The PDK used here is ASAP7 with modified .lib files: the timing, capacitance and power values were changed, while the .lef, .gds and wire RC files are unchanged. All results below are for the modified .lib, and differ from what the original PDK gives.

<file path="src/rtl/rram_seq_pkg.sv">
// Shared types for the RRAM operation sequencer: operation and state enums
// plus the two-bit line level codes {IN1,IN0}.
package rram_seq_pkg;

  typedef enum logic [1:0] {
    OP_READ  = 2'd0,
    OP_SET   = 2'd1,
    OP_RESET = 2'd2,
    OP_MAC   = 2'd3
  } op_t;

  typedef enum logic [2:0] {
    S_IDLE,
    S_PRECHARGE,
    S_DRIVE,
    S_SENSE,
    S_CONVERT,
    S_RECOVER,
    S_DONE
  } state_t;

  localparam logic [1:0] LC_GND   = 2'b00;
  localparam logic [1:0] LC_READ  = 2'b01;
  localparam logic [1:0] LC_WRITE = 2'b10;

endpackage

</file>
<file path="src/rtl/rram_line_encoder.sv">
// Combinational line-code generator: maps the latched operation, row and
// column mask to per-line {IN1,IN0} levels while the array is being driven.
module rram_line_encoder
  import rram_seq_pkg::*;
#(
  parameter int N = 16
) (
  input  logic [$clog2(N)-1:0] row,
  input  logic [N-1:0]         colmask,
  input  op_t                  op,
  input  logic                 drive,
  output logic [N-1:0]         in0_wl,
  output logic [N-1:0]         in1_wl,
  output logic [N-1:0]         in0_bl,
  output logic [N-1:0]         in1_bl,
  output logic [N-1:0]         in0_sl,
  output logic [N-1:0]         in1_sl
);

  logic [N-1:0] row_hot;
  logic [1:0]   wl_code;
  logic [1:0]   bl_code;
  logic [1:0]   sl_code;

  assign row_hot = {{(N-1){1'b0}}, 1'b1} << row;

  // Every unselected line stays grounded; code 11 can never be produced.
  always_comb begin
    wl_code = LC_GND;
    bl_code = LC_GND;
    sl_code = LC_GND;
    if (drive) begin
      wl_code = (op == OP_READ || op == OP_MAC) ? LC_READ : LC_WRITE;
      if (op == OP_SET)   bl_code = LC_WRITE;
      if (op == OP_RESET) sl_code = LC_WRITE;
    end
    in0_wl = row_hot & {N{wl_code[0]}};
    in1_wl = row_hot & {N{wl_code[1]}};
    in0_bl = colmask & {N{bl_code[0]}};
    in1_bl = colmask & {N{bl_code[1]}};
    in0_sl = colmask & {N{sl_code[0]}};
    in1_sl = colmask & {N{sl_code[1]}};
  end

endmodule

</file>
<file path="src/rtl/rram_op_sequencer.sv">
// RRAM array operation sequencer (READ / SET / RESET / MAC) with registered
// driver, sense and ADC controls. MAC support is enabled by RRAM_SEQ_MAC_EN.
module rram_op_sequencer
  import rram_seq_pkg::*;
#(
  parameter int ARRAY_SIZE   = 16,
  parameter int PRE_CYCLES   = 2,
  parameter int PULSE_CYCLES = 4,
  parameter int ADC_CYCLES   = 3
) (
  input  logic                           clk,
  input  logic                           rst,
  input  logic                           op_valid,
  output logic                           op_ready,
  input  logic [1:0]                     op_type,
  input  logic [$clog2(ARRAY_SIZE)-1:0]  op_row,
  input  logic [ARRAY_SIZE-1:0]          op_colmask,
  output logic                           ENABLE_WL,
  output logic                           ENABLE_BL,
  output logic                           ENABLE_SL,
  output logic [ARRAY_SIZE-1:0]          IN0_WL,
  output logic [ARRAY_SIZE-1:0]          IN1_WL,
  output logic [ARRAY_SIZE-1:0]          IN0_BL,
  output logic [ARRAY_SIZE-1:0]          IN1_BL,
  output logic [ARRAY_SIZE-1:0]          IN0_SL,
  output logic [ARRAY_SIZE-1:0]          IN1_SL,
  output logic                           PRE,
  output logic                           ENABLE_CSA,
  output logic                           SAEN_CSA,
  input  logic [ARRAY_SIZE-1:0]          CSA,
  output logic                           ENABLE_ADC,
  output logic [1:0]                     CLK_EN_ADC,
  input  logic [ARRAY_SIZE-1:0]          ADC_OUT0,
  input  logic [ARRAY_SIZE-1:0]          ADC_OUT1,
  input  logic [ARRAY_SIZE-1:0]          ADC_OUT2,
  output logic [3*ARRAY_SIZE-1:0]        result,
  output logic                           result_valid,
  output logic                           op_err
);

  localparam int N     = ARRAY_SIZE;
  localparam int CNT_W = 16;

  state_t               state;
  op_t                  op_q;
  logic [$clog2(N)-1:0] row_q;
  logic [N-1:0]         mask_q;
  logic [CNT_W-1:0]     cnt;
  logic                 err_q;
  logic [3*N-1:0]       res_q;
  logic                 accept;
  logic [N-1:0]         enc_in0_wl, enc_in1_wl, enc_in0_bl;
  logic [N-1:0]         enc_in1_bl, enc_in0_sl, enc_in1_sl;

  assign accept = op_valid && op_ready;

  rram_line_encoder #(.N(N)) u_enc (
    .row     (row_q),
    .colmask (mask_q),
    .op      (op_q),
    .drive   (state == S_DRIVE),
    .in0_wl  (enc_in0_wl),
    .in1_wl  (enc_in1_wl),
    .in0_bl  (enc_in0_bl),
    .in1_bl  (enc_in1_bl),
    .in0_sl  (enc_in0_sl),
    .in1_sl  (enc_in1_sl)
  );

  // Control outputs are registered from the current state, so they trail the
  // state by one cycle; op_ready instead tracks the state being entered so a
  // request can never be accepted twice.
  always_ff @(posedge clk) begin
    if (rst) begin
      state        <= S_IDLE;
      op_q         <= OP_READ;
      row_q        <= '0;
      mask_q       <= '0;
      cnt          <= '0;
      err_q        <= 1'b0;
      res_q        <= '0;
      op_ready     <= 1'b1;
      ENABLE_WL    <= 1'b0;
      ENABLE_BL    <= 1'b0;
      ENABLE_SL    <= 1'b0;
      IN0_WL       <= '0;
      IN1_WL       <= '0;
      IN0_BL       <= '0;
      IN1_BL       <= '0;
      IN0_SL       <= '0;
      IN1_SL       <= '0;
      PRE          <= 1'b0;
      ENABLE_CSA   <= 1'b0;
      SAEN_CSA     <= 1'b0;
      result       <= '0;
      result_valid <= 1'b0;
      op_err       <= 1'b0;
    end else begin
      op_ready     <= (state == S_DONE) || (state == S_IDLE && !accept);
      PRE          <= (state == S_PRECHARGE);
      ENABLE_WL    <= (state == S_DRIVE);
      ENABLE_BL    <= (state == S_DRIVE);
      ENABLE_SL    <= (state == S_DRIVE);
      IN0_WL       <= enc_in0_wl;
      IN1_WL       <= enc_in1_wl;
      IN0_BL       <= enc_in0_bl;
      IN1_BL       <= enc_in1_bl;
      IN0_SL       <= enc_in0_sl;
      IN1_SL       <= enc_in1_sl;
      ENABLE_CSA   <= (op_q == OP_READ) && (state == S_DRIVE || state == S_SENSE);
      SAEN_CSA     <= (state == S_SENSE);
      result_valid <= (state == S_DONE) && !err_q;
      op_err       <= (state == S_DONE) && err_q;
      if (state == S_DONE && !err_q) result <= res_q;

      case (state)
        S_IDLE: begin
          if (accept) begin
            op_q   <= op_t'(op_type);
            row_q  <= op_row;
            mask_q <= op_colmask;
            err_q  <= 1'b0;
            case (op_t'(op_type))
              OP_READ: begin
                state <= S_PRECHARGE;
                cnt   <= CNT_W'(PRE_CYCLES - 1);
              end
              OP_MAC: begin
`ifdef RRAM_SEQ_MAC_EN
                state <= S_PRECHARGE;
                cnt   <= CNT_W'(PRE_CYCLES - 1);
`else
                state <= S_DONE;
                err_q <= 1'b1;
`endif
              end
              default: begin
                state <= S_DRIVE;
                cnt   <= CNT_W'(PULSE_CYCLES - 1);
              end
            endcase
          end
        end
        S_PRECHARGE: begin
          if (cnt == '0) begin
            state <= S_DRIVE;
            cnt   <= CNT_W'(PULSE_CYCLES - 1);
          end else begin
            cnt <= cnt - 1'b1;
          end
        end
        S_DRIVE: begin
          if (cnt == '0) begin
            case (op_q)
              OP_READ: state <= S_SENSE;
              OP_MAC: begin
`ifdef RRAM_SEQ_MAC_EN
                state <= S_CONVERT;
                cnt   <= CNT_W'(ADC_CYCLES - 1);
`else
                state <= S_DONE;
`endif
              end
              default: state <= S_RECOVER;
            endcase
          end else begin
            cnt <= cnt - 1'b1;
          end
        end
        S_SENSE: begin
          res_q <= {{(2*N){1'b0}}, CSA & mask_q};
          state <= S_DONE;
        end
`ifdef RRAM_SEQ_MAC_EN
        S_CONVERT: begin
          if (cnt == '0) begin
            res_q <= {ADC_OUT2, ADC_OUT1, ADC_OUT0};
            state <= S_DONE;
          end else begin
            cnt <= cnt - 1'b1;
          end
        end
`endif
        S_RECOVER: begin
          res_q <= '0;
          state <= S_DONE;
        end
        S_DONE:  state <= S_IDLE;
        default: state <= S_IDLE;
      endcase
    end
  end

`ifdef RRAM_SEQ_MAC_EN
  // The ADC clock runs through the whole conversion; the second phase marks
  // the final conversion cycle so the converter can latch its outputs.
  always_ff @(posedge clk) begin
    if (rst) begin
      ENABLE_ADC <= 1'b0;
      CLK_EN_ADC <= 2'b00;
    end else begin
      ENABLE_ADC <= (op_q == OP_MAC) && (state == S_DRIVE || state == S_CONVERT);
      CLK_EN_ADC <= {(state == S_CONVERT) && (cnt == '0), (state == S_CONVERT)};
    end
  end
`else
  logic unused_adc;
  assign unused_adc = (^{ADC_OUT2, ADC_OUT1, ADC_OUT0}) ^ (ADC_CYCLES > 0);
  assign ENABLE_ADC = 1'b0;
  assign CLK_EN_ADC = 2'b00;
`endif

endmodule

</file>
<file path="config.mk">
export PLATFORM = asap7
export DESIGN_NAME = rram_op_sequencer
export DESIGN_NICKNAME = d
export VERILOG_FILES = /design/src/rtl/rram_seq_pkg.sv /design/src/rtl/rram_line_encoder.sv /design/src/rtl/rram_op_sequencer.sv
export SDC_FILE = /design/constraint.sdc
export NUM_CORES = 1
export LEC_CHECK = 0
export ABC_AREA = 1
export BUFFER_PORTS_ARGS = -buffer_cell BUFx2_ASAP7_75t_R
export CORE_ASPECT_RATIO = 1.5
export CORE_MARGIN = 1
export CORE_UTILIZATION = 24
export CORNER = TC
export CTS_BUF_LIST = BUFx4_ASAP7_75t_R BUFx8_ASAP7_75t_R
export DETAILED_ROUTE_END_ITERATION = 10
export PLACE_DENSITY_LB_ADDON = 0.15
export SYNTH_ARGS = -nofsm -noshare
export SYNTH_HDL_FRONTEND = slang
export SYNTH_SLANG_ARGS = --single-unit
export TC_NLDM_LIB_FILES = /design/modified/asap7sc7p5t_AO_RVT_TT_nldm_211120.lib /design/modified/asap7sc7p5t_INVBUF_RVT_TT_nldm_220122.lib /design/modified/asap7sc7p5t_OA_RVT_TT_nldm_211120.lib /design/modified/asap7sc7p5t_SIMPLE_RVT_TT_nldm_211120.lib /design/modified/asap7sc7p5t_SEQ_RVT_TT_nldm_220123.lib
</file>
<file path="constraint.sdc">
# times in ps, capacitances in fF
create_clock -name clk -period 720 [get_ports clk]
set_input_delay 144 -clock clk [delete_from_list [all_inputs] [get_ports clk]]
set_output_delay 144 -clock clk [all_outputs]
set_load 2 [all_outputs]
</file>
<file path="asap7_excerpts/config.mk">
# Some lines of asap7/config.mk
# A value set with ?= is a default, which the design's own settings replace.
export DONT_USE_CELLS          = *x1p*_ASAP7* *xp*_ASAP7*
export DONT_USE_CELLS          += SDF* ICG*
export IO_PLACER_H             ?= M4
export IO_PLACER_V             ?= M5
export PLACE_DENSITY ?= 0.60
export MIN_ROUTING_LAYER       ?= M2
export MIN_CLK_ROUTING_LAYER   ?= M4
export MAX_ROUTING_LAYER       ?= M7
</file>
<file path="asap7_excerpts/tech.lef">
# Some lines of asap7/lef/asap7_tech_1x_201209.lef
LAYER M1
  TYPE ROUTING ;
  DIRECTION VERTICAL ;
  PITCH 0.036 ;
  WIDTH 0.018 ;
END M1
LAYER M2
  TYPE ROUTING ;
  DIRECTION HORIZONTAL ;
  WIDTH 0.018 ;
  PITCH 0.045 0.036 ;
END M2
LAYER M3
  TYPE ROUTING ;
  DIRECTION VERTICAL ;
  PITCH 0.036 ;
  WIDTH 0.018 ;
END M3
LAYER M4
  TYPE ROUTING ;
  DIRECTION HORIZONTAL ;
  PITCH 0.048 ;
  WIDTH 0.024 ;
END M4
LAYER M5
  TYPE ROUTING ;
  DIRECTION VERTICAL ;
  PITCH 0.048 ;
  WIDTH 0.024 ;
END M5
LAYER M6
  TYPE ROUTING ;
  DIRECTION HORIZONTAL ;
  PITCH 0.064 ;
  WIDTH 0.032 ;
END M6
LAYER M7
  TYPE ROUTING ;
  DIRECTION VERTICAL ;
  PITCH 0.064 ;
  WIDTH 0.032 ;
  TYPE ROUTING ;
  DIRECTION VERTICAL ;
END M7
# Some lines of asap7/lef/asap7sc7p5t_28_R_1x_220121a.lef
SITE asap7sc7p5t
  CLASS CORE ;
  SIZE 0.054 BY 0.270 ;
END asap7sc7p5t
</file>
<file path="asap7_excerpts/setRC.tcl">
# Some lines of asap7/setRC.tcl
# Resistance in kohm and capacitance in fF, per um of wire. Final timing uses extracted values instead.
set_layer_rc -layer M2 -resistance 4.62311E-02 -capacitance 1.84542E-01
set_layer_rc -layer M3 -resistance 3.63251E-02 -capacitance 1.53955E-01
set_layer_rc -layer M4 -resistance 2.03083E-02 -capacitance 1.89434E-01
set_layer_rc -layer M5 -resistance 1.93005E-02 -capacitance 1.71593E-01
set_layer_rc -layer M6 -resistance 1.18619E-02 -capacitance 1.76146E-01
set_layer_rc -layer M7 -resistance 1.25311E-02 -capacitance 1.47030E-01
set_wire_rc -signal -resistance 3.23151E-02 -capacitance 1.73323E-01
set_wire_rc -clock -resistance 5.13971E-02 -capacitance 1.44549E-01
</file>
<file path="asap7_excerpts/modified/cells.lib">
/* modified .lib (not the original values) */
/* An excerpt, not the whole library; the values are the modified ones that the flow read. It holds,
   for a selection of cell families, the type with the most total area after synthesis of the first
   run. Some cells of the worst setup path after synthesis of the first run are included. Some of
   that path's arcs have their delay table, with only the index points near the path's slews and
   loads. Further tables are examples, with their first few index points only. All files have the
   units and conditions of the first. Everything else is left out. */
/* /design/modified/asap7sc7p5t_AO_RVT_TT_nldm_211120.lib (modified) */
library (asap7sc7p5t_AO_RVT_TT_nldm_211120) {
  delay_model : table_lookup;
  capacitive_load_unit (1,ff);
  leakage_power_unit : "1pW";
  time_unit : "1ps";
  voltage_unit : "1V";
  input_threshold_pct_fall : 50;
  input_threshold_pct_rise : 50;
  nom_voltage : 0.7;
  output_threshold_pct_fall : 50;
  output_threshold_pct_rise : 50;
  slew_lower_threshold_pct_fall : 10;
  slew_lower_threshold_pct_rise : 10;
  slew_upper_threshold_pct_fall : 90;
  slew_upper_threshold_pct_rise : 90;
  lu_table_template (delay_template_7x7_x1) {
    variable_1 : input_net_transition;
    variable_2 : total_output_net_capacitance;
  }
  cell (AO32x1_ASAP7_75t_R) {
    area : 0.11664;
    leakage_power () {
      value : 141.548;
    }
    pin (Y) {
      direction : output;
      function : "(A1 * A2 * A3) + (B1 * B2)";
      timing () {
        related_pin : "A1";
        timing_sense : positive_unate;
        timing_type : combinational;
        cell_rise (delay_template_7x7_x1) {
          index_1 ("5, 10, 20");
          index_2 ("0.72, 1.44, 2.88");
          values ( \
            "25.4774, 29.7029, 37.1063", \
            "26.9664, 31.2537, 38.6543", \
            "30.4988, 34.7747, 42.1749" \
          );
        }
      }
    }
    pin (A1) {
      direction : input;
      capacitance : 0.527519;
    }
    pin (A2) {
      direction : input;
      capacitance : 0.437716;
    }
    pin (A3) {
      direction : input;
      capacitance : 0.488593;
    }
    pin (B1) {
      direction : input;
      capacitance : 0.465204;
    }
    pin (B2) {
      direction : input;
      capacitance : 0.42119;
    }
  }
}
/* /design/modified/asap7sc7p5t_INVBUF_RVT_TT_nldm_220122.lib (modified) */
library (asap7sc7p5t_INVBUF_RVT_TT_nldm_211120) {
  lu_table_template (delay_template_7x7_x1) {
    variable_1 : input_net_transition;
    variable_2 : total_output_net_capacitance;
  }
  power_lut_template (power_template_7x7_x1) {
    variable_1 : input_transition_time;
    variable_2 : total_output_net_capacitance;
  }
  cell (BUFx2_ASAP7_75t_R) {
    area : 0.0729;
    leakage_power () {
      value : 197.818;
    }
    pin (Y) {
      direction : output;
      function : "A";
      timing () {
        related_pin : "A";
        timing_sense : positive_unate;
        timing_type : combinational;
        cell_rise (delay_template_7x7_x1) {
          index_1 ("5, 10");
          index_2 ("1.44, 2.88, 5.76");
          values ( \
            "18.853, 22.5442, 29.1957", \
            "20.832, 24.4456, 31.219" \
          );
        }
      }
      internal_power () {
        related_pin : "A";
        rise_power (power_template_7x7_x1) {
          index_1 ("5, 10, 20");
          index_2 ("1.44, 2.88, 5.76");
          values ( \
            "0.238096, 0.249482, 0.259764", \
            "0.233103, 0.243544, 0.255187", \
            "0.222709, 0.229374, 0.23685" \
          );
        }
      }
    }
    pin (A) {
      direction : input;
      capacitance : 0.45948;
    }
  }
  cell (BUFx3_ASAP7_75t_R) {
    area : 0.08748;
    pin (Y) {
      direction : output;
      function : "A";
      timing () {
        related_pin : "A";
        timing_sense : positive_unate;
        timing_type : combinational;
        cell_rise (delay_template_7x7_x1) {
          index_1 ("5, 10, 20");
          index_2 ("2.88, 5.76");
          values ( \
            "19.5173, 24.1607", \
            "21.4534, 26.094", \
            "25.0477, 29.6571" \
          );
        }
      }
    }
    pin (A) {
      direction : input;
      capacitance : 0.541447;
    }
  }
  cell (INVx1_ASAP7_75t_R) {
    area : 0.04374;
    leakage_power () {
      value : 64.9717;
    }
    pin (Y) {
      direction : output;
      function : "!A";
      timing () {
        related_pin : "A";
        timing_sense : negative_unate;
        timing_type : combinational;
        cell_rise (delay_template_7x7_x1) {
          index_1 ("5, 10, 20, 40");
          index_2 ("0.72, 1.44, 2.88");
          values ( \
            "8.56487, 12.2032, 19.3136", \
            "10.7872, 14.4037, 21.468", \
            "14.3756, 18.9331, 26.2441", \
            "19.4555, 25.6663, 35.0128" \
          );
        }
      }
      internal_power () {
        related_pin : "A";
        rise_power (power_template_7x7_x1) {
          index_1 ("5, 10");
          index_2 ("0.72, 1.44");
          values ( \
            "0.159265, 0.163432", \
            "0.15227, 0.156202" \
          );
        }
      }
    }
    pin (A) {
      direction : input;
      capacitance : 0.607529;
    }
  }
  cell (INVx2_ASAP7_75t_R) {
    area : 0.05832;
    pin (Y) {
      direction : output;
      function : "!A";
      timing () {
        related_pin : "A";
        timing_sense : negative_unate;
        timing_type : combinational;
        cell_rise (delay_template_7x7_x1) {
          index_1 ("10, 20, 40, 80");
          index_2 ("1.44, 2.88, 5.76");
          values ( \
            "10.2664, 13.8724, 21.0066", \
            "13.7277, 18.3758, 25.7678", \
            "18.4374, 24.9035, 34.4859", \
            "24.8309, 33.7808, 47.2444" \
          );
        }
      }
    }
    pin (A) {
      direction : input;
      capacitance : 1.16895;
    }
  }
}
/* /design/modified/asap7sc7p5t_OA_RVT_TT_nldm_211120.lib (modified) */
library (asap7sc7p5t_OA_RVT_TT_nldm_211120) {
  lu_table_template (delay_template_7x7_x1) {
    variable_1 : input_net_transition;
    variable_2 : total_output_net_capacitance;
  }
  cell (OA21x2_ASAP7_75t_R) {
    area : 0.10206;
    leakage_power () {
      value : 234.725;
    }
    pin (Y) {
      direction : output;
      function : "(A1 * B) + (A2 * B)";
      timing () {
        related_pin : "A1";
        timing_sense : positive_unate;
        timing_type : combinational;
        cell_rise (delay_template_7x7_x1) {
          index_1 ("5, 10, 20, 40");
          index_2 ("1.44, 2.88");
          values ( \
            "23.3487, 27.4311", \
            "25.0323, 29.1119", \
            "28.6966, 32.7143", \
            "34.877, 38.9815" \
          );
        }
      }
    }
    pin (A1) {
      direction : input;
      capacitance : 0.393826;
    }
    pin (A2) {
      direction : input;
      capacitance : 0.415273;
    }
    pin (B) {
      direction : input;
      capacitance : 0.406584;
    }
  }
}
/* /design/modified/asap7sc7p5t_SIMPLE_RVT_TT_nldm_211120.lib (modified) */
library (asap7sc7p5t_SIMPLE_RVT_TT_nldm_211120) {
  lu_table_template (delay_template_7x7_x1) {
    variable_1 : input_net_transition;
    variable_2 : total_output_net_capacitance;
  }
  cell (AND3x1_ASAP7_75t_R) {
    area : 0.08748;
    leakage_power () {
      value : 108.821;
    }
    pin (Y) {
      direction : output;
      function : "(A * B * C)";
      timing () {
        related_pin : "A";
        timing_sense : positive_unate;
        timing_type : combinational;
        cell_rise (delay_template_7x7_x1) {
          index_1 ("5, 10, 20");
          index_2 ("0.72, 1.44");
          values ( \
            "35.9212, 42.1244", \
            "38.0464, 44.3271", \
            "42.7468, 48.8469" \
          );
        }
      }
    }
    pin (A) {
      direction : input;
      capacitance : 0.518984;
    }
    pin (B) {
      direction : input;
      capacitance : 0.486653;
    }
    pin (C) {
      direction : input;
      capacitance : 0.486015;
    }
  }
  cell (NAND2x1_ASAP7_75t_R) {
    area : 0.08748;
    leakage_power () {
      value : 102.184;
    }
    pin (Y) {
      direction : output;
      function : "(!A) + (!B)";
      timing () {
        related_pin : "A";
        timing_sense : negative_unate;
        timing_type : combinational;
        cell_rise (delay_template_7x7_x1) {
          index_1 ("5, 10, 20");
          index_2 ("0.72, 1.44, 2.88");
          values ( \
            "10.6884, 13.7415, 19.6965", \
            "12.4553, 15.6086, 21.5437", \
            "16.2232, 19.3171, 25.3257" \
          );
        }
      }
    }
    pin (A) {
      direction : input;
      capacitance : 0.841656;
    }
    pin (B) {
      direction : input;
      capacitance : 0.841781;
    }
  }
  cell (NOR2x1_ASAP7_75t_R) {
    area : 0.08748;
    leakage_power () {
      value : 137.866;
    }
    pin (Y) {
      direction : output;
      function : "(!A * !B)";
      timing () {
        related_pin : "B";
        timing_sense : negative_unate;
        timing_type : combinational;
        cell_fall (delay_template_7x7_x1) {
          index_1 ("10, 20, 40");
          index_2 ("1.44, 2.88");
          values ( \
            "12.465, 17.7604", \
            "16.0208, 21.4564", \
            "21.1404, 28.3006" \
          );
        }
      }
    }
    pin (A) {
      direction : input;
      capacitance : 1.01137;
    }
    pin (B) {
      direction : input;
      capacitance : 1.02735;
    }
  }
  cell (OR3x1_ASAP7_75t_R) {
    area : 0.08748;
    leakage_power () {
      value : 105.702;
    }
    pin (Y) {
      direction : output;
      function : "(A) + (B) + (C)";
      timing () {
        related_pin : "A";
        timing_sense : positive_unate;
        timing_type : combinational;
        cell_rise (delay_template_7x7_x1) {
          index_1 ("5, 10");
          index_2 ("0.72, 1.44");
          values ( \
            "12.3734, 15.2195", \
            "13.9318, 16.7725" \
          );
        }
      }
    }
    pin (A) {
      direction : input;
      capacitance : 0.544188;
    }
    pin (B) {
      direction : input;
      capacitance : 0.508817;
    }
    pin (C) {
      direction : input;
      capacitance : 0.50908;
    }
  }
  cell (TIELOx1_ASAP7_75t_R) {
    area : 0.04374;
    leakage_power () {
      value : 1.82115;
    }
    pin (L) {
      direction : output;
      function : "0";
    }
  }
  cell (XOR2x2_ASAP7_75t_R) {
    area : 0.16038;
    leakage_power () {
      value : 289.547;
    }
    pin (Y) {
      direction : output;
      function : "(A * !B) + (!A * B)";
      timing () {
        related_pin : "A";
        timing_sense : positive_unate;
        timing_type : combinational;
        when : "!B";
        cell_rise (delay_template_7x7_x1) {
          index_1 ("5, 10, 20");
          index_2 ("1.44, 2.88, 5.76");
          values ( \
            "19.9337, 23.3144, 29.1083", \
            "20.9776, 24.3559, 30.1497", \
            "22.9131, 26.2757, 32.0493" \
          );
        }
      }
    }
    pin (A) {
      direction : input;
      capacitance : 0.84717;
    }
    pin (B) {
      direction : input;
      capacitance : 0.894269;
    }
  }
}
/* /design/modified/asap7sc7p5t_SEQ_RVT_TT_nldm_220123.lib (modified) */
library (asap7sc7p5t_SEQ_RVT_TT_nldm_220123) {
  lu_table_template (delay_template_7x7) {
    variable_1 : input_net_transition;
    variable_2 : total_output_net_capacitance;
  }
  power_lut_template (passive_power_template_7x1) {
    variable_1 : input_transition_time;
  }
  cell (DFFHQNx1_ASAP7_75t_R) {
    area : 0.2916;
    leakage_power () {
      value : 298.658;
    }
    pin (QN) {
      direction : output;
      function : "IQN";
      timing () {
        related_pin : "CLK";
        timing_sense : non_unate;
        timing_type : rising_edge;
        cell_rise (delay_template_7x7) {
          index_1 ("5, 10, 20");
          index_2 ("0.72, 1.44");
          values ( \
            "52.043, 57.4519", \
            "53.9585, 59.3736", \
            "57.5753, 62.9918" \
          );
        }
      }
    }
    pin (CLK) {
      direction : input;
      capacitance : 0.450999;
      internal_power () {
        when : "(!D * !QN)";
        fall_power (passive_power_template_7x1) {
          index_1 ("5, 10");
          values ( \
            "0.723035, 0.71871" \
          );
        }
      }
    }
    pin (D) {
      direction : input;
      capacitance : 0.530881;
    }
    ff (IQN,IQNN) {
      clocked_on : "CLK";
      next_state : "!D";
    }
  }
}
</file>
(results with the modified .lib)
* Use of the excerpt's cells after synthesis of the first run
** Cells by type
- DFFHQNx1 :: number 145, total area 42.282 sq um
- BUFx2 :: number 114, total area 8.311 sq um
- INVx1 :: number 155, total area 6.780 sq um
- AND3x1 :: number 72, total area 6.299 sq um
- OA21x2 :: number 51, total area 5.205 sq um
- NAND2x1 :: number 47, total area 4.112 sq um
- NOR2x1 :: number 38, total area 3.324 sq um
- AO32x1 :: number 16, total area 1.866 sq um
- XOR2x2 :: number 11, total area 1.764 sq um
- BUFx3 :: number 20, total area 1.750 sq um
- OR3x1 :: number 6, total area 0.525 sq um
- INVx2 :: number 4, total area 0.233 sq um
- TIELOx1 :: number 1, total area 0.044 sq um
- types not in the excerpt (22) :: number 97, total area 12.335 sq um
- total :: number 777, total area 94.828 sq um

* Slew, load and delay along the worst setup path after synthesis of the first run
Ideal clock, no wire load.
** Launch
- Path type :: input to register
- Arrival at the input port :: 144.0 ps
** Arcs
- INVx1 :: arc A -> Y, edge in and out fall -> rise, slew at the input 0.0 ps, fanout 1, output load 1.03 fF, cell delay 7.9 ps
- NOR2x1 :: arc B -> Y, edge in and out rise -> fall, slew at the input 13.1 ps, fanout 3, output load 2.79 fF, cell delay 18.6 ps
- INVx1 :: arc A -> Y, edge in and out fall -> rise, slew at the input 29.7 ps, fanout 2, output load 2.38 fF, cell delay 27.6 ps
- NOR2x2 :: arc A -> Y, edge in and out rise -> fall, slew at the input 34.3 ps, fanout 5, output load 2.85 fF, cell delay 21.9 ps
- INVx2 :: arc A -> Y, edge in and out fall -> rise, slew at the input 22.4 ps, fanout 4, output load 1.86 fF, cell delay 15.7 ps
- BUFx3 :: arc A -> Y, edge in and out rise -> rise, slew at the input 17.4 ps, fanout 10, output load 4.34 fF, cell delay 26.5 ps
- OA21x2 :: arc A1 -> Y, edge in and out rise -> rise, slew at the input 18.8 ps, fanout 1, output load 0.41 fF, cell delay 25.4 ps
- OA21x2 :: arc B -> Y, edge in and out rise -> rise, slew at the input 8.9 ps, fanout 1, output load 0.46 fF, cell delay 22.4 ps
- BUFx2 :: arc A -> Y, edge in and out rise -> rise, slew at the input 9.2 ps, fanout 1, output load 0.53 fF, cell delay 18.2 ps
** At the end point
- Arrival time :: 328.2 ps
- Required time :: 702.4 ps
- Slack :: 374.3 ps

(results with the modified .lib)
==> results, run 1 <==
- The flow ran to the end, and the final reports show no timing, DRC or antenna violations.
- The worst-margin pin slew is 150 ps.
- The dominant register cell in the synthesized netlist is DFFHQNx1_ASAP7_75t_R.
- The die covers 480 um^2.
- The fraction of synthesis flops using an asynchronous set or reset pin is 0%.
- The total power divided by cell area is 8460 nW/um^2.
- The pre-antenna-repair detailed-routing pass consisted of 5 iterations.
- The top cell type by area accounts for 44.6% of the synthesized area.
- The floorplan step set the die width to 18.2 um.
- The startpoint class of the critical path is an input port.
- After synthesis, the mean cell area works out to 0.122 um^2.
- The highest achievable clock rate is 2420 MHz.
- The total area inside the core boundary comes to 389 um^2.
- The number of placed instances, taps included, is 1014.
- Along the worst path, the maximum fanout reaches 55.
- The required time at the endpoint of the critical path is 769 ps.
- The H-tree was split into 4 levels.
- The HPWL after detailed placement is 1590 um.
- The M4 global-route usage is 2.78%.
- After detailed routing, the number of remaining DRC violations is 0.
- The number of hold-repair buffers added at the cts stage is 0.
- The die boundary height is 26.3 um.
- The number of violations of the max-capacitance limit is 0.
- In the final layout, flip-flops and latches occupy 42.3 um^2.
- Counting flops and latches in the post-synthesis netlist gives 145.
- The most heavily used metal layer in global routing is M2.
- Setup repair after global routing left no endpoint under its margin.
- The number of fillers in the final layout is 1840.
- The global route total overflow is 0.
- The clock sink count is 145.
- The critical path class is in2reg.
- The number of input and output port buffers inserted is 129.
- The area growth from synthesis to layout is 13.5%.
- The detail route stage leaves a number of antenna-violating nets equal to 0.
- The worst-case headroom to the max-slew limit is 53.3%.
- The path class of the tightest hold or removal check is reg2reg.
- The first global-routing pass estimated 3040 um of wire.
- The arrival time at the worst endpoint is 462 ps.
- After synthesis, the cell types taking the most area are DFFHQNx1_ASAP7_75t_R, BUFx2_ASAP7_75t_R, INVx1_ASAP7_75t_R.
- The M2 routing resource usage after global routing is 10.6%.
- In the final layout, the share of cells above drive strength 1 is 31.2%.
- The number of different library cells used by synthesis comes to 35.
- The net total in the final layout is 944.
- Dividing the detail-routed wire length by the instance count gives 1.98 um.
- In the layout the commonest cells are INVx1_ASAP7_75t_R, DFFHQNx1_ASAP7_75t_R, BUFx2_ASAP7_75t_R.
- The number of CTS-inserted buffers is 17.
- Wires add up to 2070 um.
- The endpoint type of the worst setup path is a flip-flop.
- Summing all multi-input logic gate instances after layout gives 34.4 um^2.
- The count of final max-slew check failures is 0.
- The final design instance area without fill is 108 um^2.
- Synthesis produced a netlist whose cell count is 777.
- The clock slew at the register clock pins of the worst setup and hold paths is 20 ps.
- The maximum number of pins on one net before global-route repair is 56.
- The post-synthesis sequential area ratio is 44.6%.
- The post-detailed-route via-to-cell ratio is 5.42.
- The placed instances occupy a cell area of 102 um^2.
- Post-CTS repair changed the size of 0 cells.
- The largest total area in the synthesized netlist belongs to DFFHQNx1_ASAP7_75t_R.
- Adding up every negative setup slack in the final design gives 0 ps.
- Once the floorplan was initialized, standard cells occupied 24.4% of the core.
- The worst-case vdd ir drop is 2820 uV.
- The later pin in the worst-skew pair is clocked with a latency of 70 ps.
- For this run, the number of Yosys warnings is 1.
- The maximum number of buffers from clock root to sink is 2.
- In the global route stage, M3 resource usage came out at 9.94%.
- TritonCTS built the clock tree.
- The buffer type at the clock tree root is BUFx8_ASAP7_75t_R.
- Setup violations remaining at the end of the flow were counted as 0.
- The area of the mapped netlist is 94.8 um^2.
- The total count of hold-check failures in the final report is 0.
- At the end of routability-driven placement, the weighted congestion stood at 0.515.
- The shortest period the worst path allows is 413 ps.
- In the finished design, the share of the clock period the worst path needs comes to 57.3%.
- Global routing used 5.20% of the available tracks across all layers.
- The number of setup buffers added after CTS is 0.
- The starting DRC count in detailed routing is 144.
- The final route contains 5666 vias.
- The total number of placement rows is 89.
- The final standard cell count with taps included and fillers excluded is 1046.
- The total power is 0.910 mW.
- The number of antenna diodes in the final layout is 0.
- The I/O pin total is 245.
- Clock skew on the completed layout was measured at 4.73 ps.
- The leakage power is 118 nW.
- The via count of the first global-routing pass is 5495.
- The most common cell after layout, fill and taps aside is INVx1_ASAP7_75t_R.
-- through the flow --
stage	hold slack [ps]	worst slack (ps)	utilization (%)
2_1_floorplan	72.5	374	-
4_1_cts	76.9	304	27.6
3_3_place_gp	75.7	223	26.1
5_1_grt	78.7	294	27.6
6_report	75.5	307	27.6
3_5_place_dp	76.6	224	26.1
-- synth_stat cells (2+ instances only) --
library cell	number
OR2x2_ASAP7_75t_R	2
OA21x2_ASAP7_75t_R	51
NOR3x1_ASAP7_75t_R	4
OR3x1_ASAP7_75t_R	6
BUFx6f_ASAP7_75t_R	3
INVx1_ASAP7_75t_R	155
AND3x1_ASAP7_75t_R	72
NOR2x2_ASAP7_75t_R	11
AO21x1_ASAP7_75t_R	5
NAND3x1_ASAP7_75t_R	4
AOI21x1_ASAP7_75t_R	14
DFFHQNx1_ASAP7_75t_R	145
NOR2x1_ASAP7_75t_R	38
INVx2_ASAP7_75t_R	4
AO32x1_ASAP7_75t_R	16
NAND2x2_ASAP7_75t_R	6
XOR2x2_ASAP7_75t_R	11
OAI21x1_ASAP7_75t_R	17
OR5x1_ASAP7_75t_R	2
BUFx2_ASAP7_75t_R	114
NAND2x1_ASAP7_75t_R	47
AND4x1_ASAP7_75t_R	2
OA211x2_ASAP7_75t_R	17
BUFx3_ASAP7_75t_R	20
-- cell families after synthesis --
family	Yosys count	synth area share (%)
AO/OA/AOI/OAI	122	14.2
XOR/XNOR	11	1.86
buffers and inverters	300	19.1
flip-flops	145	44.6
other	1	0.0461
AND/OR/NAND/NOR	198	20.3
-- final timing paths --
| kind | slack, ps | end | cells after the start | startpoint |
|---|---|---|---|---|
| min | 76 | cnt[0]$_SDFFE_PP0P_ | 1 | cnt[0]$_SDFFE_PP0P_ |
| max reg2reg | 331 | err_q$_SDFFE_PP0P_ | 7 | state[2]$_SDFFE_PP0P_ |
| min reg2reg | 76 | cnt[0]$_SDFFE_PP0P_ | 1 | cnt[0]$_SDFFE_PP0P_ |
| max | 307 | ENABLE_CSA$_SDFF_PP0_ | 4 | rst |
-- cell type report --
cell class	count	area share, %
clock buffer	18	2.86
sequential	145	39.3
inverter	161	6.72
multi-input combinational	331	32.0
tap	178	4.82
clock inverter	14	2.56
timing repair buffer	132	9.04
tie	67	2.72
-- power breakdown --
| part | switching [mW] | internal, mW | total, mW | leakage (nW) |
|---|---|---|---|---|
| Combinational | 0.172 | 0.121 | 0.293 | 67.8 |
| Sequential | 0.0223 | 0.363 | 0.385 | 41.6 |
| Clock | 0.102 | 0.129 | 0.232 | 8.41 |
-- worst max-delay path, stage by stage --
cell                delay, ps
BUFx2_ASAP7_75t_R          50
INVx3_ASAP7_75t_R          85
BUFx3_ASAP7_75t_R          81
AND5x1_ASAP7_75t_R         91
-- state kept, by name, summed over array words and instances, names as in the netlist, 2 cells and up --
register  flops
cnt          16
IN1_WL       16
op_q          2
row_q         4
IN0_WL       16
result       16
res_q        16
mask_q       16
state         3
IN1_BL       16
IN1_SL       16
-- layer usage --
layer | part of all wire, % | wire length, um | vias to the layer above
M3 | 45 | 942 | 275
M5 | 4.5 | 94 | 0
M2 | 39 | 813 | 2903
M6 | 0 | 0 | 0
M1 | - | - | 2404
M4 | 11 | 222 | 84
M7 | 0 | 0 | -
(Power assumes the default switching activity.)
==> inputs of run 2 (changes only) <==
- clock period: 720 -> 414 ps (I/O delays scaled with it)
(results with the modified .lib)
==> run 2 against run 1 <==
Register-to-register slack got worse by 240 ps. Power up 75%. Die area unchanged. Hold slack worse by 22 ps. Clock power is 75% higher. Critical endpoint is now result[5]$_SDFFE_PP0P_.
==> results, run 2 (synthesized netlist as in run 1, its figures left out) <==
- The run finished with clean final reports.
- The shortest period the worst path allows is 327 ps.
- The highest achievable clock rate is 3050 MHz.
- The number of gates resized after CTS is 0.
- The number of hold-repair buffers added at the cts stage is 0.
- The cell area reported after detailed placement is 102 um^2.
- The placer congestion estimate is 0.516.
- The worst-case headroom to the max-slew limit is 55.5%.
- After detailed routing, the average wire length per cell comes to 1.95 um.
- The startpoint class of the critical path is a flip-flop.
- The power spent charging and discharging nets is 0.514 mW.
- After routing the design area is 108 um^2.
- The sequential fraction of design power is 42.1%.
- For this configuration, the core starts out at a cell density of 24.4%.
- VDD sags by at most 5260 uV.
- The largest single stage delay on the critical path is 84 ps.
- Adding up every negative setup slack in the final design gives 0 ps.
- The final period utilization is 79.1%.
- For this run, design rule violations remaining after detail routing come to 0.
- Summed over all nets, the half-perimeter wirelength after detailed placement is 1590 um.
- Counting the buffers created by CTS gives 17.
- The count of nets left with antenna violations once routing finished came out at 0.
- The total area inside the core boundary comes to 389 um^2.
- The total count of hold-check failures in the final report is 0.
- The combinational group share of total power is 32.4%.
- The maximum number of pins on one net before global-route repair is 57.
- Net switching is 32.3% of the power.
- The via count of the first global-routing pass is 5479.
- The clock passes through at most 2 buffers.
- The die outline width is 18.2 um.
- In this run the post-CTS setup repair buffer count came out at 0.
- The global route total overflow is 0.
- Using the TritonRoute via totals, the vias-per-cell ratio works out to 5.30.
- The number of input and output port buffers inserted is 129.
- The die boundary height is 26.3 um.
- The H-tree generated during clock tree synthesis spans 4 levels.
- Power spread over the standard cell area amounts to 14700 nW/um^2.
- Setup repair after global routing left no endpoint under its margin.
- The I/O pin total is 245.
- The die covers 480 um^2.
- The floorplan has 89 rows.
- The relative contribution of the clock network to total power is 25.5%.
- Cells with a size suffix above 1 make up 31.5% of the layout.
- The critical path class is reg2reg.
- The buffer type at the clock tree root is BUFx8_ASAP7_75t_R.
- The worst-path maximum fanout is 33.
- Traced cell by cell, the critical path runs through INVx1 > AND3x1 > NAND2x2 > NAND2x1 > OA211x2.
- The detailed router placed 5568 vias in this run.
- The first-pass GRT wire length is 3060 um.
- The endpoint type of the worst setup path is a flip-flop.
- Across the run, the number of max-cap violations was 0.
- The number of iterations in the first detailed-routing pass is 4.
- The clock latency reported for the late side of the worst-skew pair is 71 ps.
- The final antenna diode count is 0.
- For this design, the sink count on the clock tree is 145.
- The final setup violation count is 0.
- At the end of the flow, the number of nets in the layout was 948.
- Data on the critical path arrives at its endpoint at 382 ps.
- The all-layer global routing usage is 5.24%.
- The worst min-delay path category is in2reg.
- The cell family contributing the most delay on the critical path is simple AND/OR/NAND/NOR gates.
- The analysis attributes to cell leakage a power of 119 nW.
- The cell-internal power is 1.08 mW.
- The final layout contains routed wiring with a total length of 2050 um.
- From synthesis to final layout, the design area changed by 14.0%.
- The starting DRC count in detailed routing is 99.
- The clock tree from TritonCTS is built.
- The highest-delay cell along the critical path is DFFHQNx1_ASAP7_75t_R.
- The required time at the endpoint of the critical path is 469 ps.
- The count of final max-slew check failures is 0.
- The worst clock skew is 5.34 ps.
- The most common cell after layout, fill and taps aside is INVx1_ASAP7_75t_R.
- After clock tree synthesis, the clock-pin slew on the worst setup and hold paths is 19 ps.
- Together, buffers and inverters on the worst path number 1.
- Leaving out fill and tap cells, the most frequent cells in the layout are INVx1_ASAP7_75t_R, DFFHQNx1_ASAP7_75t_R, BUFx2_ASAP7_75t_R.
- At the pin with the least slew margin, the transition time is 143 ps.
## run 2: worst register-to-register path, stage delays in order, from the launching register on
cell                  delay [ps]
DFFHQNx1_ASAP7_75t_R          84
INVx1_ASAP7_75t_R             29
AND3x1_ASAP7_75t_R            70
NAND2x2_ASAP7_75t_R           58
NAND2x1_ASAP7_75t_R           40
OA211x2_ASAP7_75t_R           33
## run 2: per-layer routing
metal  track usage (%)  vias up  wire length (um)
M3                9.88      277               934
M1                   -     2412                 -
M5                2.24        2                90
M4                2.60       81               211
M2                11.1     2794               816
M6                   0        2                 0
M7                   0        -                 0
## run 2: stage by stage
stage | instances | worst slack [ps] | power, mW | util (%) | hold WS [ps]
after floorplan | 843 | 122 | 1.20 | - | 72.5
after global placement | 1018 | 77.8 | 1.22 | 26.3 | 75.5
after detailed placement | 1018 | 76.8 | 1.22 | 26.3 | 76.2
after CTS | 1050 | 87.0 | 1.61 | 27.8 | 48.6
after global routing | 1050 | 72.8 | 1.65 | 27.8 | 46.9
final | 1050 | 86.5 | 1.59 | 27.8 | 53.8
## run 2: power by group through the flow
stage / sequential, mW / clock (mW) / combinational (mW)
2_1_floorplan: 0.685 / 0 / 0.514
3_3_place_gp: 0.692 / 0 / 0.524
3_5_place_dp: 0.692 / 0 / 0.524
4_1_cts: 0.670 / 0.416 / 0.525
5_1_grt: 0.672 / 0.430 / 0.550
6_report: 0.670 / 0.405 / 0.516
## run 2: layout make-up
| type | count | area [um^2] |
|---|---|---|
| multi-input cells | 331 | 34.4 |
| flip-flops and latches | 145 | 42.3 |
| fillers | 1852 | 281 |
| tie cells | 67 | 2.93 |
| repair buffers | 136 | 10.2 |
| inverters | 161 | 7.23 |
| well taps | 178 | 5.19 |
| clock inverters | 14 | 2.74 |
| clock buffers | 18 | 3.15 |
## run 2: worst paths after layout
check | start | endpoint | slack, ps | depth (start not counted)
worst max-delay path | state[2]$_SDFFE_PP0P_ | result[5]$_SDFFE_PP0P_ | 87 | 5
worst min-delay path | op_colmask[13] | mask_q[13]$_SDFFE_PP0P_ | 54 | 3
worst max register to register | state[2]$_SDFFE_PP0P_ | result[5]$_SDFFE_PP0P_ | 87 | 5
worst min register to register | cnt[0]$_SDFFE_PP0P_ | cnt[0]$_SDFFE_PP0P_ | 76 | 1
==> inputs of run 3 (changes only) <==
- clock period: 414 -> 301 ps (I/O delays scaled with it)
(results with the modified .lib)
==> run 3 against run 2 <==
Critical endpoint is now cnt[10]$_SDFFE_PP0P_. Die area unchanged. Hold slack lost 25 ps. Register-to-register slack worse by 72 ps. Critical path type unchanged. Final cell count up 3.3%. Non-clock buffer count increased by 35. Via count increased by 2.8%. Core utilization is 0.83 points higher. Sequential share of layout area is 1.1 points lower.
==> results, run 3 (synthesized netlist as in run 1, its figures left out) <==
- The total number of placement rows is 89.
- The cell family contributing the most delay on the critical path is buffers and inverters.
- Buffers placed on the I/O ports in this run total 129.
- The worst hold path depth is 3.
- The first-pass GRT wire length is 3050 um.
- The worst-margin pin slew is 85.1 ps.
- The cell-internal power is 1.55 mW.
- The endpoint type of the worst setup path is a flip-flop.
- The clock sink count is 145.
- In this run the standard cell core region covers 389 um^2.
- The die is 18.2 um wide.
- CTS built an H-tree with a depth of 4.
- Combinational logic is responsible for 35.6% of the overall power.
- The most used cell along the critical path is OAI21x1_ASAP7_75t_R.
- The highest-delay cell along the critical path is DFFHQNx1_ASAP7_75t_R.
- The final route contains 5722 vias.
- TritonCTS created 17 clock buffers.
- Of the total power, the clock network draws 24.3%.
- The count of final max-slew check failures was 0.
- The die is 26.3 um tall.
- The number of buffer and inverter instances along the worst setup path is 3.
- The via count of the first global-routing pass was 5638.
- The required time at the endpoint of the critical path is 364 ps.
- The total count of hold-check failures in the final report was 0.
- The sequential fraction of design power is 40.0%.
- Once the floorplan was initialized, standard cells occupied 24.4% of the core.
- The proportion of layout cells with a drive suffix above 1 is 34.4%.
- The cell area reported after detailed placement is 106 um^2.
- In the global route stage, M3 resource usage came out at 10.2%.
- After detailed routing, the average wire length per cell comes to 1.90 um.
- The worst clock skew is 5.50 ps.
- The analysis attributes to cell leakage a power of 128 nW.
- The total power divided by cell area is 20400 nW/um^2.
- The startpoint of the worst register-to-register path is state[2]$_SDFFE_PP0P_.
- The fraction of power spent switching nets is 31.7%.
- The maximum number of pins on one net before global-route repair is 27.
- The total overflow left after global routing is 0.
- The longest clock path from root to sink contains 2 buffers.
- The post-detailed-route via-to-cell ratio is 5.27.
- The run finished with clean final reports.
- In this run the tightest slew margin relative to its limit is 73.4%.
- Setup repair after global routing could not meet its margin everywhere.
- The remaining antenna violation count after routing is 0.
- Global routing consumed, on the M2 layer, 10.7% of the routing resources.
- The setup path with the least slack is of type reg2reg.
- The number of violations of the max-capacitance limit is 0.
- The worst hold path belongs to the class in2reg.
- IR analysis of the VDD net gives a maximum drop of 6860 uV.
- The HPWL after detailed placement is 1670 um.
- The net total in the final layout is 983.
- The critical path starts at state[2]$_SDFFE_PP0P_.
- After layout, the worst path uses 95.1% of the clock period.
- The library cells used most frequently in the layout, excluding fill and tap cells, are INVx1_ASAP7_75t_R, DFFHQNx1_ASAP7_75t_R, BUFx2_ASAP7_75t_R.
- In the global route stage, M4 resource usage came out at 2.91%.
- The die covers 480 um^2.
- The hold path startpoint is op_colmask[14].
- The starting DRC count in detailed routing is 97.
- The area growth from synthesis to layout is 17.5%.
- TritonCTS built the clock tree.
- The smallest clock period supported by the final layout is computed as 286 ps.
- The critical path goes through BUFx3 > NAND3x2 > INVx1 > OAI21x1 > AOI21x1 > BUFx6f > OAI21x1 > NAND2x1 > NOR2x2.
- The cell depth of the worst flop-to-flop path is 9.
- The number of hold-repair buffers added at the cts stage is 0.
- The placer congestion estimate is 0.520.
- With fillers left out, the area of the finished cells amounts to 111 um^2.
- The final wirelength is 2060 um.
- The number of remaining DRC errors is 0.
- The arrival time at the worst endpoint is 350 ps.
- The repair_antennas step left the layout with diodes totalling 0.
- The clock latency reported for the late side of the worst-skew pair is 71 ps.
- The power spent charging and discharging nets is 0.721 mW.
- Once layout is complete, the utilization of the core stands at 28.6%.
- The most heavily used metal layer in global routing is M2.
- The worst-path maximum fanout is 20.
- After clock tree synthesis, the clock-pin slew on the worst setup and hold paths is 20 ps.
- On the worst path, the slowest cell contributes a delay of 73 ps.
- The critical path crosses 9 cells after its start point.
- The highest achievable clock rate is 3490 MHz.
- The I/O pin total is 245.
- Leaving out fill and tap cells, the most frequent cell in the layout is INVx1_ASAP7_75t_R.
- The buffer type at the clock tree root is BUFx8_ASAP7_75t_R.
- The final setup violation count is 0.
- The startpoint class of the critical path is a flip-flop.
- The first detailed-routing pass took 2 iterations.
- Across every metal layer, demand over resource in global routing totals 5.24%.
[run 3: cell count changes in the layout (fill, tap and decap cells not counted), sizes merged]
| cell | delta |
|---|---|
| CKINVDC | -1 |
| INV | +1 |
| BUF | +35 |
[run 3: area by class of cell]
cell class | instances | area [um^2]
Clock buffer | 18 | 3.08
Clock inverter | 14 | 2.57
Fill cell | 1838 | 278
Inverter | 161 | 7.25
Multi-Input combinational cell | 331 | 34.5
Sequential cell | 145 | 42.3
Tap cell | 178 | 5.19
Tie cell | 67 | 2.93
Timing Repair Buffer | 171 | 13.6
[run 3: per-stage QoR]
stage          hold slack [ps]  std cells  power [mW]  TNS, ps  worst slack (ps)
2_1_floorplan             72.5        843        1.65        0              8.71
3_3_place_gp              77.4       1052        1.76        0              7.87
3_5_place_dp              77.5       1052        1.76        0              6.92
4_1_cts                   25.1       1084        2.30        0              4.74
5_1_grt                   22.8       1085        2.36   -0.275            -0.275
6_report                  29.1       1085        2.27        0              14.7
[run 3: worst register-to-register path, stage delays in order (launching register included)]
cell and delay (ps):
DFFHQNx1_ASAP7_75t_R 73, BUFx3_ASAP7_75t_R 32, NAND3x2_ASAP7_75t_R 15, INVx1_ASAP7_75t_R 23
OAI21x1_ASAP7_75t_R 24, AOI21x1_ASAP7_75t_R 23, BUFx6f_ASAP7_75t_R 33, OAI21x1_ASAP7_75t_R 25
NAND2x1_ASAP7_75t_R 20, NOR2x2_ASAP7_75t_R 13
[run 3: timing repair]
item                                    4_1_cts  5_1_grt
hold endpoints to repair                      0        0
setup buffers                                 0        1
resized for setup                             0        2
endpoints found under the setup margin        0        9
[run 3: power groups by stage]
stage	sequential [mW]	clock [mW]	combinational, mW
final	0.910	0.553	0.810
after global routing	0.913	0.584	0.859
after CTS	0.910	0.567	0.820
after detailed placement	0.940	0	0.818
after global placement	0.940	0	0.818
after floorplan	0.942	0	0.707
[run 3: worst paths after layout]
path | end | slack [ps]
worst max-delay path | cnt[10]$_SDFFE_PP0P_ | 15
worst min-delay path | mask_q[14]$_SDFFE_PP0P_ | 29
worst max register to register | cnt[10]$_SDFFE_PP0P_ | 15
worst min register to register | res_q[11]$_SDFFE_PP0P_ | 78
[run 3: layer usage]
layer	vias to the layer above	routed length (um)
M5	2	86
M6	2	0
M1	2482	-
M7	-	0
M3	279	945
M4	82	218
M2	2875	811
